**src/rtl/mcu_pkg.sv**
```systemverilog
// rtl/mcu_pkg.sv - state, opcode and datapath-select encodings for the multi-cycle controller
package mcu_pkg;

  typedef enum logic [3:0] {
    ST_RESET     = 4'd0,
    ST_FETCH     = 4'd1,
    ST_DECODE    = 4'd2,
    ST_MEM_ADDR  = 4'd3,
    ST_MEM_READ  = 4'd4,
    ST_MEM_WB    = 4'd5,
    ST_MEM_WRITE = 4'd6,
    ST_EXECUTE   = 4'd7,
    ST_R_WB      = 4'd8,
    ST_BRANCH    = 4'd9,
    ST_JUMP      = 4'd10,
    ST_ADDI_EX   = 4'd11,
    ST_ADDI_WB   = 4'd12,
    ST_TRAP      = 4'd13
  } state_t;

  localparam logic [5:0] OP_RTYPE = 6'h00;
  localparam logic [5:0] OP_J     = 6'h02;
  localparam logic [5:0] OP_BEQ   = 6'h04;
  localparam logic [5:0] OP_BNE   = 6'h05;
  localparam logic [5:0] OP_ADDI  = 6'h08;
  localparam logic [5:0] OP_LW    = 6'h23;
  localparam logic [5:0] OP_SW    = 6'h2B;

  localparam logic [1:0] ALU_ADD   = 2'b00;
  localparam logic [1:0] ALU_SUB   = 2'b01;
  localparam logic [1:0] ALU_FUNCT = 2'b10;

  localparam logic [1:0] PC_ALU    = 2'b00;
  localparam logic [1:0] PC_ALUOUT = 2'b01;
  localparam logic [1:0] PC_JUMP   = 2'b10;

  localparam logic [1:0] SRCB_B      = 2'b00;
  localparam logic [1:0] SRCB_FOUR   = 2'b01;
  localparam logic [1:0] SRCB_IMM    = 2'b10;
  localparam logic [1:0] SRCB_IMM_SH = 2'b11;

endpackage

```
**src/rtl/mcu_wait_timer.sv**
```systemverilog
// rtl/mcu_wait_timer.sv - memory-wait timer; timeout fires on the MAX_WAIT-th stalled cycle
module mcu_wait_timer #(
  parameter int MAX_WAIT = 0,
  parameter int TOW      = 8
) (
  input  logic clk,
  input  logic rst,
  input  logic clear,
  input  logic en,
  input  logic mem_ready,
  output logic timeout
);

  localparam logic [TOW:0] LIMIT = (TOW+1)'(MAX_WAIT);

  logic [TOW-1:0] cnt;

  always_ff @(posedge clk or negedge rst) begin
    if (!rst) begin
      cnt <= '0;
    end else if (clear) begin
      cnt <= '0;
    end else if (en && !mem_ready) begin
      cnt <= cnt + TOW'(1);
    end
  end

  // cnt holds the stalled cycles already seen, so this cycle is stall number cnt+1
  assign timeout = (MAX_WAIT != 0) && en && !mem_ready &&
                   (({1'b0, cnt} + (TOW+1)'(1)) == LIMIT);

endmodule

```
**src/rtl/multicycle_control_unit.sv**
```systemverilog
// rtl/multicycle_control_unit.sv - multi-cycle MIPS controller FSM; MCU_PERF_CNT_EN adds cycle/instr counters
module multicycle_control_unit
  import mcu_pkg::*;
#(
  parameter int MAX_WAIT = 0,
  parameter int TOW      = 8,
  parameter int CNT_W    = 32
) (
  input  logic       clk,
  input  logic       rst,
  input  logic [5:0] opcode,
  input  logic       mem_ready,
  output logic       PCWrite,
  output logic       PCWriteCond,
  output logic       BranchNE,
  output logic       IorD,
  output logic       MemRead,
  output logic       MemWrite,
  output logic       MemToReg,
  output logic       IRWrite,
  output logic       ALUSrcA,
  output logic       RegWrite,
  output logic       RegDst,
  output logic [1:0] PCSource,
  output logic [1:0] ALUSrcB,
  output logic [1:0] ALUOp,
  output logic [3:0] state,
  output logic       instr_done,
  output logic       illegal_op,
  output logic       mem_timeout
`ifdef MCU_PERF_CNT_EN
  ,
  output logic [CNT_W-1:0] cycle_cnt,
  output logic [CNT_W-1:0] instr_cnt
`endif
);

  if (CNT_W < 1 || TOW < 1 || MAX_WAIT < 0 || MAX_WAIT >= (1 << TOW)) begin : g_bad_params
    $error("multicycle_control_unit: invalid CNT_W/TOW/MAX_WAIT");
  end

  state_t state_q;
  state_t state_d;
  logic   wait_en;
  logic   timeout;
  logic   timer_clear;

  assign wait_en     = (state_q == ST_FETCH) || (state_q == ST_MEM_READ) ||
                       (state_q == ST_MEM_WRITE);
  // A timeout re-enters FETCH, possibly from FETCH itself, so it must also clear the count
  assign timer_clear = (state_d != state_q) || timeout;
  assign mem_timeout = timeout;
  assign state       = state_q;

  mcu_wait_timer #(.MAX_WAIT(MAX_WAIT), .TOW(TOW)) u_wait_timer (
    .clk       (clk),
    .rst       (rst),
    .clear     (timer_clear),
    .en        (wait_en),
    .mem_ready (mem_ready),
    .timeout   (timeout)
  );

  always_ff @(posedge clk or negedge rst) begin
    if (!rst) begin
      state_q <= ST_RESET;
    end else begin
      state_q <= state_d;
    end
  end

  always_comb begin
    state_d     = state_q;
    PCWrite     = 1'b0;
    PCWriteCond = 1'b0;
    BranchNE    = 1'b0;
    IorD        = 1'b0;
    MemRead     = 1'b0;
    MemWrite    = 1'b0;
    MemToReg    = 1'b0;
    IRWrite     = 1'b0;
    ALUSrcA     = 1'b0;
    RegWrite    = 1'b0;
    RegDst      = 1'b0;
    PCSource    = PC_ALU;
    ALUSrcB     = SRCB_B;
    ALUOp       = ALU_ADD;
    instr_done  = 1'b0;
    illegal_op  = 1'b0;
    case (state_q)
      ST_RESET: state_d = ST_FETCH;
      ST_FETCH: begin
        MemRead = 1'b1;
        ALUSrcB = SRCB_FOUR;
        IRWrite = mem_ready;
        PCWrite = mem_ready;
        if (mem_ready) state_d = ST_DECODE;
        else if (timeout) state_d = ST_FETCH;
      end
      ST_DECODE: begin
        ALUSrcB = SRCB_IMM_SH;
        case (opcode)
          OP_LW, OP_SW:   state_d = ST_MEM_ADDR;
          OP_RTYPE:       state_d = ST_EXECUTE;
          OP_BEQ, OP_BNE: state_d = ST_BRANCH;
          OP_J:           state_d = ST_JUMP;
          OP_ADDI:        state_d = ST_ADDI_EX;
          default:        state_d = ST_TRAP;
        endcase
      end
      ST_MEM_ADDR: begin
        ALUSrcA = 1'b1;
        ALUSrcB = SRCB_IMM;
        state_d = (opcode == OP_LW) ? ST_MEM_READ : ST_MEM_WRITE;
      end
      ST_MEM_READ: begin
        MemRead = 1'b1;
        IorD    = 1'b1;
        if (mem_ready) state_d = ST_MEM_WB;
        else if (timeout) state_d = ST_FETCH;
      end
      ST_MEM_WB: begin
        RegWrite   = 1'b1;
        MemToReg   = 1'b1;
        instr_done = 1'b1;
        state_d    = ST_FETCH;
      end
      ST_MEM_WRITE: begin
        MemWrite   = 1'b1;
        IorD       = 1'b1;
        instr_done = mem_ready;
        if (mem_ready || timeout) state_d = ST_FETCH;
      end
      ST_EXECUTE: begin
        ALUSrcA = 1'b1;
        ALUOp   = ALU_FUNCT;
        state_d = ST_R_WB;
      end
      ST_R_WB: begin
        RegDst     = 1'b1;
        RegWrite   = 1'b1;
        instr_done = 1'b1;
        state_d    = ST_FETCH;
      end
      ST_BRANCH: begin
        ALUSrcA     = 1'b1;
        ALUOp       = ALU_SUB;
        PCWriteCond = 1'b1;
        PCSource    = PC_ALUOUT;
        BranchNE    = (opcode == OP_BNE);
        instr_done  = 1'b1;
        state_d     = ST_FETCH;
      end
      ST_JUMP: begin
        PCWrite    = 1'b1;
        PCSource   = PC_JUMP;
        instr_done = 1'b1;
        state_d    = ST_FETCH;
      end
      ST_ADDI_EX: begin
        ALUSrcA = 1'b1;
        ALUSrcB = SRCB_IMM;
        state_d = ST_ADDI_WB;
      end
      ST_ADDI_WB: begin
        RegWrite   = 1'b1;
        instr_done = 1'b1;
        state_d    = ST_FETCH;
      end
      ST_TRAP: begin
        illegal_op = 1'b1;
        state_d    = ST_FETCH;
      end
      default: state_d = ST_FETCH;
    endcase
  end

`ifdef MCU_PERF_CNT_EN
  always_ff @(posedge clk or negedge rst) begin
    if (!rst) begin
      cycle_cnt <= '0;
      instr_cnt <= '0;
    end else begin
      if (state_q != ST_RESET) cycle_cnt <= cycle_cnt + CNT_W'(1);
      if (instr_done) instr_cnt <= instr_cnt + CNT_W'(1);
    end
  end
`endif

endmodule

```
**config.mk**
```make
export PLATFORM = asap7
export DESIGN_NAME = multicycle_control_unit
export DESIGN_NICKNAME = d
export VERILOG_FILES = /design/src/rtl/mcu_pkg.sv /design/src/rtl/mcu_wait_timer.sv /design/src/rtl/multicycle_control_unit.sv
export SDC_FILE = /design/constraint.sdc
export NUM_CORES = 1
export LEC_CHECK = 0
export BUFFER_PORTS_ARGS = -buffer_cell BUFx2_ASAP7_75t_R
export CORE_UTILIZATION = 52
export CORNER = TC
export DETAILED_ROUTE_END_ITERATION = 12
export GPL_ROUTABILITY_DRIVEN = 0
export PLACE_DENSITY = 0.85
export SYNTH_ARGS = -nofsm -noshare
export SYNTH_HDL_FRONTEND = slang
export SYNTH_SLANG_ARGS = --single-unit
```
**constraint.sdc**
```tcl
# times in ps, capacitances in fF
create_clock -name clk -period 580 [get_ports clk]
set_input_delay 29 -clock clk [delete_from_list [all_inputs] [get_ports clk]]
set_output_delay 29 -clock clk [all_outputs]
set_load 1 [all_outputs]
```
# --- Word level (Yosys, flattened, before mapping) ---
# Index checks and enable logic that the tools add are counted.
op_classes:
  mux: 22
  n_reduce_logical: 10
  eq_ne: 22
op_table:
  columns: ["operator", "n"]
  rows:
  - ["$pmux 4 s7", 1]
  - ["$eq 4x4->1 const B", 6]
  - ["$pmux 4 s5", 1]
  - ["$eq 4x3->1 const B", 4]
  - ["$eq 6x3->1 const B", 2]
  - ["$eq 6x6->1 const B", 2]
  - ["$mux 4", 3]
  - ["$mux 1", 11]
  - ["$reduce_or 2->1", 5]
  - ["$eq 4x2->1 const B", 2]
  - ["$pmux 2 s2", 2]
  - ["$eq 6x2->1 const B", 1]
  - ["$eq 6x4->1 const B", 1]
  - ["$logic_not 6->1", 1]
  - ["$ne 2x2->1 const B", 3]
  - ["$pmux 2 s3", 1]
  - ["$reduce_or 5->1", 1]
  - ["$eq 4x1->1 const B", 1]
  - ["$pmux 1 s2", 2]
  - ["$reduce_or 4->1", 1]
  - ["$reduce_and 3->1", 1]
  - ["$reduce_or 3->1", 1]
  - ["$mux 2", 1]
totals:
  output_inout_bits: 24
  ff_bits: 4

# --- Longest topological paths before layout ---
# Gate-level depths: netlist of the first run.
logic_depth:
  ltp_word: 4
  depth_mapped: 5
  ltp_nobuf: 4

# --- Hierarchy ---
# A second synthesis of the first run with hierarchy kept.
hier_totals:
  hier_cells: 111
  area_unflattened_um2: 12.116
modules_own_cells:
  columns: ["module", "seq_area_each_um2", "cells_per_inst", "instances", "area_per_inst_um2"]
  rows:
  - ["multicycle_control_unit", 1.516, 109, 1, 11.999]
  - ["mcu_wait_timer", 0.000, 2, 1, 0.117]

# --- Least setup slack after synthesis of the first run ---
# Ideal clock, no wire load.
synth_timing:
  path_kind: "register to output"
  from: "register state_q[0], in the netlist state[0]"
  to: "output port BranchNE"
  required_time_ps: 551.0
  slack_ps: 360.6
  stages_incl_launch_ff: 5
  arrival_ps: 190.4
  n_path_buf: 0
  cell_sequence: "DFFASRHQNx1 > INVx3 > AND2x2 > AND3x4 > AND4x1"
synth_between:
  elab_chain_len: 2
synth_lines:
  columns: ["item", "line", "rtl"]
  rows:
  - ["from (decl)", "multicycle_control_unit.sv:42", "state_t state_q;"]
  - ["from (signal assigned)", "multicycle_control_unit.sv:68", "state_q <= state_d;"]
  - ["$eq 4x4->1", "multicycle_control_unit.sv:90", "case (state_q)"]
  - ["$mux 1", "multicycle_control_unit.sv:90", null]
  - ["to (decl)", "multicycle_control_unit.sv:15", "output logic BranchNE,"]
# No other way between the ends.

# --- Final worst setup path of the first run ---
layout_timing:
  from: "register state_q[1], in the netlist state[1]"
  to: "output port instr_done"
layout_between:
  elab_chain_len: 3
  word_cells_on_any_way: 8
layout_lines:
  columns: ["item", "line", "rtl"]
  rows:
  - ["$eq 4x4->1 or $eq 4x3->1 (tied branches)", "multicycle_control_unit.sv:90", null]
  - ["$reduce_or 5->1 (no source line)", null, null]
  - ["$pmux 1 s2 (*)", "multicycle_control_unit.sv:90", null]
  - ["to (decl)", "multicycle_control_unit.sv:28", "output logic instr_done,"]
# Every way passes the cells marked *; elsewhere a longest branch is shown, timed or not.

==> summary.md, run 1 <==
| Metric | Value |
|---|---|
| Buffers on Ports | `31` |
| Share of cells above drive strength 1 | `52.99%` |
| Largest net degree at the start of global routing | `21` |
| Min Tclk post-route | `332.4 ps` |
| Cell Rows | `15` |
| TritonCTS Buffers | `3` |
| Pre-antenna DRT Iters | `2` |
| Reg clk slew, reported paths | `11 ps` |
| Gr usage total | `6.867%` |
| #FFs+latches synth | `4` |
| Worst-margin pin slew | `156.6 ps` |
| First-pass GRT wire length | `371 µm` |
| Slowest stage delay, CP | `105 ps` |
| Vias | `932` |
| Die ar. | `39.54 µm²` |
| RSZ-0062 raised after global routing | `false` |
| Setup tns final | `0 ps` |
| WL M2 | `74 µm` |
| Worst slew margin | `51.05%` |
| Latest clock arrival within the worst-skew pair | `34 ps` |
| Worst setup SP type | `register` |
| GR Util M3 | `14.46%` |
| VDD IR max | `2.573 mV` |
| Critical Path AT | `303 ps` |
| Reg2reg end | `state[1]` |
| Mapped Area | `9.564 µm²` |
| Multi-input gate area | `6.663 µm²` |
| Hold Vio Cnt, Final | `0` |
| CP Cell Sequence | `INVx1, AND3x1, AO21x1, AO22x1, BUFx2` |
| Worst-case reg-to-reg path depth | `4` |
| # diodes | `0` |
| M4 Resource Use GR | `2.062%` |
| Max-slew violations | `0` |
| Max stage delay cell, worst path | `DFFASRHQNx1` |
| # DRC | `0` |
| Static Leakage | `10.00 nW` |
| Largest register FFs | `4` |
| Maxcap violations | `0` |
| Final clock skew | `1.486 ps` |
| Vias in the first global route | `840` |
| Reg2reg start | `state[1]` |
| M2 usage | `14.10%` |
| Synth cell types | `34` |
| Critical Path Start | `state[1]` |
| Mean Syn Cell Area | `0.1075 µm²` |
| Die span in x | `6.288 µm` |
| Largest cells by area after synthesis | `DFFASRHQNx1 16%, AND3x1 9.1%, AND2x2 5.5%` |
| Total Wirelength | `222 µm` |
| Critical Path End Type | `output pin` |
| M4 Wirelength | `19 µm` |
| Area Growth Syn to Fin | `28.36%` |
| Top_reg_cell synth | `DFFASRHQNx1` |
| CTS tree | `built` |
| CP Buf/Inv Count | `2` |
| Cell taking the most area after synthesis | `DFFASRHQNx1` |
| Core box area | `17.06 µm²` |
| Worst hold slack | `2.898 ps` |
| Die H | `6.288 µm` |
| Cells after Synth | `89` |
| H-tree Lvls | `1` |
| Hold WC Path Type | `primary input to asynchronous set/reset pin` |
| Final #Nets | `128` |
| Crit path to | `instr_done` |
| Global route overflow | `0` |
| Outcome | `finished, final reports clean` |
| Resized Gates After CTS | `0` |
| Reg2Reg Setup Slack | `284 ps` |
| Critical Path Fanout Max | `15` |
| Seq/Total Area, Yosys | `15.85%` |
| Yosys top cell area share | `15.85%` |
| Cell depth of the worst setup path | `5` |
| First DRT Iteration DRCs | `45` |
| Wirelength per Cell | `1.510 µm` |
| CTS root buf | `BUFx2` |
| Vias/cell | `6.340` |
| # setup viols final | `0` |
| Fmax | `3008 MHz` |
| Post-route ant nets | `0` |
| Final worst-path cycle share | `57.32%` |
| Delay-heaviest family, CP | `flip-flops` |
| Crit Path Category | `register to output pin` |
| I/O Pins | `33` |
| Power Dens Cells | `9825 nW/µm²` |
| Synth warn | `1` |
| GRT Max-Usage Layer | `M3` |
| DR WL M3 | `118 µm` |
| Initial Util | `56.06%` |
| Critical path data required time | `551 ps` |
| Ys async rst share | `100.0%` |
| Register cell area after layout | `1.516 µm²` |
| CTS max path bufs | `2` |
| Dpl hpwl | `172.3 µm` |
| Filler cells | `109` |
| CTS sink count | `4` |
==> what timing repair did <==
action                    4_1_cts  5_1_grt
setup buffers                   0        0
hold endpoints to repair        4        0
hold buffers                    1        0
==> where the power goes <==
part / switching [W] / internal (W) / total, W / leakage [nW]
sequential: 0.0000159 / 0.0000130 / 0.0000290 / 0.673
combinational: 0.0000355 / 0.0000474 / 0.0000829 / 9.13
clock: 0.00000356 / 0.00000521 / 0.00000877 / 0.205
==> how the worst min path moves through the flow <==
| stage | start | to | slack, ps | cells after the start |
|---|---|---|---|---|
| 2_1_floorplan | rst | state[0] | 8 | 0 |
| 3_3_place_gp | rst | state[2] | 24 | 1 |
| 3_5_place_dp | rst | state[2] | 24 | 1 |
| 4_1_cts | rst | state[0] | 2 | 2 |
| 5_1_grt | rst | state[1] | 2 | 2 |
| 6_report | rst | state[1] | 3 | 2 |
==> cell families after synthesis <==
group	count (synthesis)	share of synthesized area, %
adder cells (fa/ha/maj)	1	1.372
buffers and inverters	19	13.57
XOR/XNOR	2	3.354
other	2	0.9146
AO/OA/AOI/OAI	19	21.80
flip-flops	4	15.85
AND/OR/NAND/NOR	42	43.14
==> routing by layer <==
metal,up-vias,part of all wire [%]
M2,474,33
M5,0,3.6
M1,369,-
M7,-,0
M4,18,8.6
M6,0,0
M3,71,53
==> final cells by class <==
type	instances	share of cell area, %
Tap cell	30	7.126
Multi-Input combinational cell	64	54.28
Clock buffer	3	1.781
Timing Repair Buffer	32	19.00
Inverter	9	3.682
Sequential cell	4	12.35
Tie cell	5	1.781
==> Yosys cell counts, drive strengths merged, types with 2 or more instances <==
cell type and number:
AOI21 2, OR5 2, DFFASRHQN 4, BUF 10, INV 9, AND2 6, NAND2 3, OA211 3
AND3 11, OR4 4, NOR2 4, OA21 3, AO21 6, AND4 6, OR2 4
==> through the flow <==
| stage | total power [W] | utilization, % | std cells | setup WS [ps] | instance area, µm² |
|---|---|---|---|---|---|
| 2_1_floorplan | 0.00009232 | - | 92 | 360.6 | 9.696 |
| 3_3_place_gp | 0.0001108 | 70.26 | 143 | 289.4 | 11.98 |
| 3_5_place_dp | 0.0001117 | 70.26 | 143 | 286.2 | 11.98 |
| 4_1_cts | 0.0001204 | 71.97 | 147 | 248.1 | 12.28 |
| 5_1_grt | 0.0001252 | 71.97 | 147 | 239.3 | 12.28 |
| 6_report | 0.0001206 | 71.97 | 147 | 247.6 | 12.28 |
==> placed cells by master (no fill, tap or decap), types with 2 or more instances in the layout <==
master / count
INVx1: 6
OR5x1: 2
OR4x1: 3
OA21x2: 3
INVx2: 2
BUFx2: 35
AOI21x1: 2
OR2x2: 4
NOR2x1: 4
OA211x2: 3
TIEHIx1: 4
AO21x1: 6
DFFASRHQNx1: 4
AND4x1: 5
AND2x2: 6
AND3x1: 10
NAND2x1: 3
Note: power is estimated with default switching activity, not from simulation.
==> run 2, diff against run 1 <==
Settings changed: ABC_AREA set to 1, CORE_UTILIZATION 52 to 48, PLACE_DENSITY 0.85 to 0.79.
Clock period 580 ps to 334 ps, I/O delays scaled along.
==> run 2 against run 1 <==
Design area is 7.6% higher; flip-flop and latch count stayed put; hold slack better by 4.0 ps; register-to-register slack worse by 200 ps; global-route usage is 0.56 points lower; clock skew is 0.28 ps lower; clock power is 64% higher; critical path depth is 1 higher; setup slack worse by 200 ps; wire length is 9.0% lower; synthesized cell count is 9.0% higher; count of clock-buffer cells in the layout stayed put; critical path type unchanged; largest cell class unchanged.
==> summary.md, run 2 <==
| Metric | Value |
|---|---|
| Dpl hpwl | `178.8 µm (+3.8%)` |
| Seq/Total Area, Yosys | `15.34% (-0.51 points)` |
| Area Growth Syn to Fin | `33.63%` |
| Worst-margin pin slew | `80.26 ps (-76.37 ps)` |
| Total Wirelength | `202 µm (-9.0%)` |
| Reg2Reg Setup Slack | `81 ps (-203 ps)` |
| Synth warn | `1 (unchanged)` |
| Share of cells above drive strength 1 | `36.36% (-17 points)` |
| First DRT Iteration DRCs | `10 (-78%)` |
| Min Tclk post-route | `290.2 ps` |
| Post-route ant nets | `0 (unchanged)` |
| Buffers on Ports | `31 (unchanged)` |
| Yosys top cell area share | `20.35% (+4.5 points)` |
| # DRC | `0 (unchanged)` |
| Filler cells | `129 (+18%)` |
| Largest net degree at the start of global routing | `8 (-62%)` |
| Worst-case reg-to-reg path depth | `6 (+2)` |
| M4 Wirelength | `13 µm (-32%)` |
| Slowest stage delay, CP | `88 ps (-17 ps)` |
| Cells after Synth | `97 (+9.0%)` |
| H-tree Lvls | `1 (unchanged)` |
| Final #Nets | `143 (+12%)` |
| CTS tree | `built` |
| Static Leakage | `10.20 nW (+2.0%)` |
| Worst hold slack | `6.857 ps (+3.960 ps)` |
| Initial Util | `51.05% (-5.0 points)` |
| Power Dens Cells | `17,670 nW/µm² (+80%)` |
| First-pass GRT wire length | `345 µm (-7.0%)` |
| Pre-antenna DRT Iters | `2 (unchanged)` |
| Largest register FFs | `4 (unchanged)` |
| RSZ-0062 raised after global routing | `false` |
| Core box area | `19.36 µm² (+14%)` |
| Top_reg_cell synth | `DFFASRHQNx1` |
| Cell taking the most area after synthesis | `NOR2x1` |
| Largest cells by area after synthesis | `NOR2x1 20%, DFFASRHQNx1 15%, NAND2x1 12%` |
| Crit Path Category | `register to output pin` |
| Critical path data required time | `317 ps (-234 ps)` |
| Max stage delay cell, worst path | `DFFASRHQNx1` |
| Latest clock arrival within the worst-skew pair | `34 ps (about the same)` |
| CP Cell Sequence | `NAND2x1, INVx1, NAND2x1, INVx1, OR3x1, BUFx2` |
| Die ar. | `42.75 µm² (+8.1%)` |
| Mapped Area | `9.885 µm² (+3.4%)` |
| CTS max path bufs | `2 (unchanged)` |
| TritonCTS Buffers | `3 (unchanged)` |
| Reg2reg end | `state[2]` |
| Placed cell areas | `12.85 µm² (+7.2%)` |
| I/O Pins | `33 (unchanged)` |
| Design Area, Final | `13.21 µm² (+7.6%)` |
| CTS sink count | `4 (unchanged)` |
| Maxcap violations | `0 (unchanged)` |
| Max-slew violations | `0 (unchanged)` |
| Top-count cell post-synth | `NOR2x1` |
| Mean Syn Cell Area | `0.1019 µm² (-5.2%)` |
| WL M2 | `73 µm (-1.4%)` |
| Most frequent cells in the layout | `36 x BUFx2, 23 x NOR2x1, 14 x INVx1, 14 x NAND2x1` |
| Global route overflow | `0 (unchanged)` |
| Synth cell count leaders | `23 x NOR2x1, 14 x INVx1, 14 x NAND2x1, 5 x AO21x1, 5 x NAND3x1` |
| Ys async rst share | `100.0% (unchanged)` |
| Post-CTS Setup Bufs | `0 (unchanged)` |
| VDD IR max | `5.138 mV (+100%)` |
| Wirelength per Cell | `1.232 µm (-18%)` |
| DR WL M3 | `98 µm (-17%)` |
| Die span in x | `6.538 µm (+4.0%)` |
| Reg clk slew, reported paths | `9 ps (-2 ps)` |
| Gr usage total | `6.310% (-0.56 points)` |
| Hold WC Path Type | `primary input to asynchronous set/reset pin` |
| Final worst-path cycle share | `86.87%` |
| Vias | `863 (-7.4%)` |
| Critical Path AT | `273 ps (-30 ps)` |
| #FFs+latches synth | `4 (unchanged)` |
| # diodes | `0 (unchanged)` |
| Die H | `6.538 µm (+4.0%)` |
| # setup viols final | `0 (unchanged)` |
| Hold Vio Cnt, Final | `0 (unchanged)` |
| CTS root buf | `BUFx2` |
| Register cell area after layout | `1.516 µm² (unchanged)` |
| Critical Path Fanout Max | `5 (-10)` |
| Final clock skew | `1.205 ps (-0.2808 ps)` |
| Worst setup SP type | `register` |
| Reg2reg start | `state[0]` |
| Synth cell types | `24 (-29%)` |
| Multi-input gate area | `6.984 µm² (+4.8%)` |
| Most common library cell in the layout ignoring fill and taps | `BUFx2` |
| Worst slew margin | `74.92% (+24 points)` |
| Vias/cell | `5.262 (-17%)` |
| Critical Path End Type | `output pin` |
| Fmax | `3446 MHz` |
| Cell Rows | `16 (+1)` |
| Total power | `0.0002334 W (+94%)` |
| Outcome | `finished, final reports clean` |
| Setup tns final | `0 ps (unchanged)` |
| Vias in the first global route | `884 (+5.2%)` |
==> run 2: cell types whose count changed in the layout (fill, tap and decap cells not counted), moves of 3 or more <==
cell and delta:
AND2x2 -3, AND3x1 -8, AND4x1 -5, INVx1 +8
NAND2x1 +11, NAND3x1 +4, NOR2x1 +19, OA211x2 -3
OAI21x1 +3, OR2x2 -4, OR4x1 -3
==> run 2: critical path: cells and delay by family, from the launching register on <==
family	cells	cell delay (ps)
flip-flops	1	88
AND/OR/NAND/NOR	3	95
buffers and inverters	3	55
==> run 2: layout make-up <==
type	count	area share, %
multi-input combinational	69	52.87
timing repair buffer	33	18.21
sequential	4	11.48
inverter	18	7.064
tap	32	7.064
clock buffer	3	1.656
tie	5	1.656
==> run 2: layer usage <==
| layer | share of wire [%] | track usage (%) | up-vias |
|---|---|---|---|
| M5 | 7.9 | 4.098 | 0 |
| M7 | 0 | 0 | - |
| M4 | 6.4 | 1.800 | 18 |
| M1 | - | - | 360 |
| M6 | 0 | 0 | 0 |
| M3 | 49 | 12.82 | 41 |
| M2 | 36 | 12.06 | 444 |
==> run 2: kinds of logic (layout without fill, tap and decap cells) <==
| kind of cell | after synthesis | after routing | share of synthesized area, % |
|---|---|---|---|
| AO/OA/AOI/OAI | 15 | 15 | 16.37 |
| other | 2 | 5 | 0.8850 |
| flip-flops | 4 | 4 | 15.34 |
| AND/OR/NAND/NOR | 54 | 54 | 54.28 |
| buffers and inverters | 22 | 54 | 13.13 |
==> run 2: timing repair <==
item	in CTS	in global routing
resized for setup	0	0
hold buffers	2	0
hold endpoints to repair	4	0
==> run 2: worst max path at each step <==
stage,start,endpoint,slack [ps]
floorplan,state[2],state[0],92
global placement,state[2],ALUSrcA,83
detailed placement,state[0],state[0],79
CTS,state[2],ALUSrcA,44
global route,state[2],ALUSrcA,34
finish,state[2],ALUSrcA,44
==> run 2: per-stage QoR <==
| stage | setup slack, ps | std cells | utilization, % |
|---|---|---|---|
| 6_report | 43.84 | 164 | 68.22 |
| 3_5_place_dp | 79.30 | 159 | 66.34 |
| 4_1_cts | 43.73 | 164 | 68.22 |
| 2_1_floorplan | 91.71 | 100 | - |
| 3_3_place_gp | 82.97 | 159 | 66.34 |
| 5_1_grt | 33.76 | 164 | 68.22 |
==> run 2: power breakdown <==
part | internal [W] | switching (W)
sequential | 0.0000248 | 0.0000157
combinational | 0.0000745 | 0.000104
clock | 0.00000901 | 0.00000537
==> run 3, diff against run 2 <==
Settings changed: CORE_UTILIZATION 48 to 50, CTS_BUF_LIST set to BUFx4_ASAP7_75t_R BUFx8_ASAP7_75t_R, PLACE_DENSITY 0.79 to 0.82, SLEW_MARGIN set to 20.
==> run 3 against run 2 <==
Register-to-register slack improved by 4 ps; hold slack improved by 4.7 ps; count of clock-buffer cells in the layout did not move; total power rose by 3.0%; largest cell class unchanged; largest power group unchanged; wire length fell by 3.0%; non-clock buffer count rose by 1.
==> summary.md, run 3 (same netlist as run 2, synthesis figures left out) <==
| Metric | Value |
|---|---|
| Filler cells | `119 (-7.8%)` |
| RSZ-0062 raised after global routing | `false` |
| CTS tree | `built` |
| Final setup margin | `35.13 ps (-8.713 ps)` |
| Switching Fraction | `51.99% (-1.6 points)` |
| Most common library cell in the layout ignoring fill and taps | `BUFx2` |
| Fmax | `3346 MHz (-2.9%)` |
| Final worst-path cycle share | `89.48% (+2.6 points)` |
| Reg2Reg Setup Slack | `84 ps (+4 ps)` |
| CTS root buf | `BUFx4` |
| Core box area | `18.90 µm² (-2.4%)` |
| Share of cells above drive strength 1 | `36.84% (+0.48 points)` |
| Die H | `6.446 µm (-1.4%)` |
| Die ar. | `41.55 µm² (-2.8%)` |
| Reg clk slew, reported paths | `10 ps (about the same)` |
| Max-slew violations | `0 (unchanged)` |
| # DRC | `0 (unchanged)` |
| Seq pwr share | `16.8% (-0.6 points)` |
| Cell Rows | `16 (unchanged)` |
| Crit path to | `ALUSrcA` |
| # setup viols final | `0 (unchanged)` |
| Clock Power Share | `8.9% (+2.7 points)` |
| Total Wirelength | `196 µm (-3.0%)` |
| Worst setup SP type | `register` |
| Worst slew margin | `75.41% (+0.49 points)` |
| Vias | `873 (+1.2%)` |
| Resized Gates After CTS | `0 (unchanged)` |
| Worst-case reg-to-reg path depth | `6 (unchanged)` |
| I/O Pins | `33 (unchanged)` |
| Critical Path Fanout Max | `5 (unchanged)` |
| Initial Util | `52.31% (+1.3 points)` |
| Latest clock arrival within the worst-skew pair | `44 ps (+10 ps)` |
| Reg2reg end | `state[0]` |
| Min Tclk post-route | `298.9 ps (+8.713 ps)` |
| Most frequent cells in the layout | `34 x BUFx2, 23 x NOR2x1, 14 x INVx1, 14 x NAND2x1` |
| TritonCTS Buffers | `3 (unchanged)` |
| Crit Path Category | `register to output pin` |
| Largest net degree at the start of global routing | `8 (unchanged)` |
| First DRT Iteration DRCs | `8 (-2)` |
| Wirelength per Cell | `1.188 µm (-3.6%)` |
| Static Leakage | `10.42 nW (+2.2%)` |
| Power Dens Cells | `17,980 nW/µm² (+1.8%)` |
| Vias in the first global route | `853 (-3.5%)` |
| Critical path data required time | `317 ps (about the same)` |
| Worst-margin pin slew | `78.69 ps (-1.571 ps)` |
| Final #Nets | `144 (+0.70%)` |
| Pre-antenna DRT Iters | `2 (unchanged)` |
| Critical Path Start | `state[2]` |
| H-tree Lvls | `1 (unchanged)` |
| Final clock skew | `0.8127 ps (-0.3927 ps)` |
| Critical Path End Type | `output pin` |
| Critical Path AT | `282 ps (+9 ps)` |
| Die span in x | `6.446 µm (-1.4%)` |
| NetSw | `0.0001250 W (about the same)` |
| CTS sink count | `4 (unchanged)` |
| CTS max path bufs | `2 (unchanged)` |
| Internal Power | `0.0001154 W (+6.5%)` |
| Outcome | `finished, final reports clean` |
| Hold Vio Cnt, Final | `0 (unchanged)` |
| Reg2reg start | `state[0]` |
| Post-route ant nets | `0 (unchanged)` |
| Buffers on Ports | `31 (unchanged)` |
| Post-CTS Setup Bufs | `0 (unchanged)` |
| Largest register FFs | `4 (unchanged)` |
| Setup tns final | `0 ps (unchanged)` |
| First-pass GRT wire length | `328 µm (-4.9%)` |
| Global route overflow | `0 (unchanged)` |
| Maxcap violations | `0 (unchanged)` |
| Dpl hpwl | `174.8 µm (-2.2%)` |
| Area Growth Syn to Fin | `35.25%` |
| Gate power share | `74.3% (-2.2 points)` |
| Gr usage total | `5.962% (-0.35 points)` |
| # diodes | `0 (unchanged)` |
| Vias/cell | `5.291 (+0.55%)` |
| Hold WC Path Type | `primary input to asynchronous set/reset pin` |
| Place WS | `80.78 ps (+1.477 ps)` |
| VDD IR max | `6.043 mV (+18%)` |
-- run 3: cell count changes in the layout (fill, tap and decap cells not counted) --
cell | before | now
BUFx2 | 36 | 34
BUFx4 | 0 | 3
-- run 3: final cells by class --
class,instances,area (µm²),share of cell area (%)
clock buffers,3,0.3062,2.290
well taps,32,0.9331,6.979
tie cells,5,0.2187,1.636
multi-input cells,69,6.984,52.24
inverters,18,0.9331,6.979
flip-flops and latches,4,1.516,11.34
repair buffers,34,2.479,18.54
-- run 3: critical path: stages, from the launching register on --
cell         delay, ps
DFFASRHQNx1         88
NAND2x1             44
INVx1               25
NAND2x1             21
INVx1               11
OR3x1               29
BUFx2               20
-- run 3: how the worst min path moves through the flow --
stage | startpoint | endpoint | slack (ps)
3_3_place_gp | rst | state[3] | 12
3_5_place_dp | rst | state[3] | 12
6_report | rst | state[0] | 12
4_1_cts | rst | state[0] | 11
5_1_grt | rst | state[2] | 12
2_1_floorplan | rst | state[0] | -4
-- run 3: per-stage QoR --
stage          instances  util [%]  hold slack [ps]  instance area [µm²]  power (W)
3_5_place_dp         159     67.98            11.84                12.85  0.0002195
5_1_grt              165     70.76            12.05                13.37  0.0002521
3_3_place_gp         159     67.98            11.67                12.85  0.0002184
6_report             165     70.76            11.59                13.37  0.0002404
4_1_cts              165     70.76            11.02                13.37  0.0002423
2_1_floorplan        100         -           -4.463                10.02  0.0001752
-- run 3: timing repair --
item | 4_1_cts | 5_1_grt
setup endpoints to repair | 0 | 0
endpoints found under the hold margin | 4 | 0
hold buffers | 3 | 0
-- run 3: power groups by stage --
stage | Combinational, W | Sequential, W | Clock [W]
finish | 0.000179 | 0.0000404 | 0.0000214
floorplan | 0.000138 | 0.0000369 | 0
CTS | 0.000180 | 0.0000404 | 0.0000216
global placement | 0.000178 | 0.0000405 | 0
global route | 0.000188 | 0.0000411 | 0.0000225
detailed placement | 0.000179 | 0.0000406 | 0
-- run 3: layer usage --
layer | GRT usage (%) | vias up | wire, µm
M4 | 1.414 | 18 | 16
M3 | 12.86 | 46 | 97
M7 | 0 | - | 0
M5 | 3.416 | 0 | 14
M1 | - | 362 | -
M6 | 0 | 0 | 0
M2 | 11.27 | 447 | 68
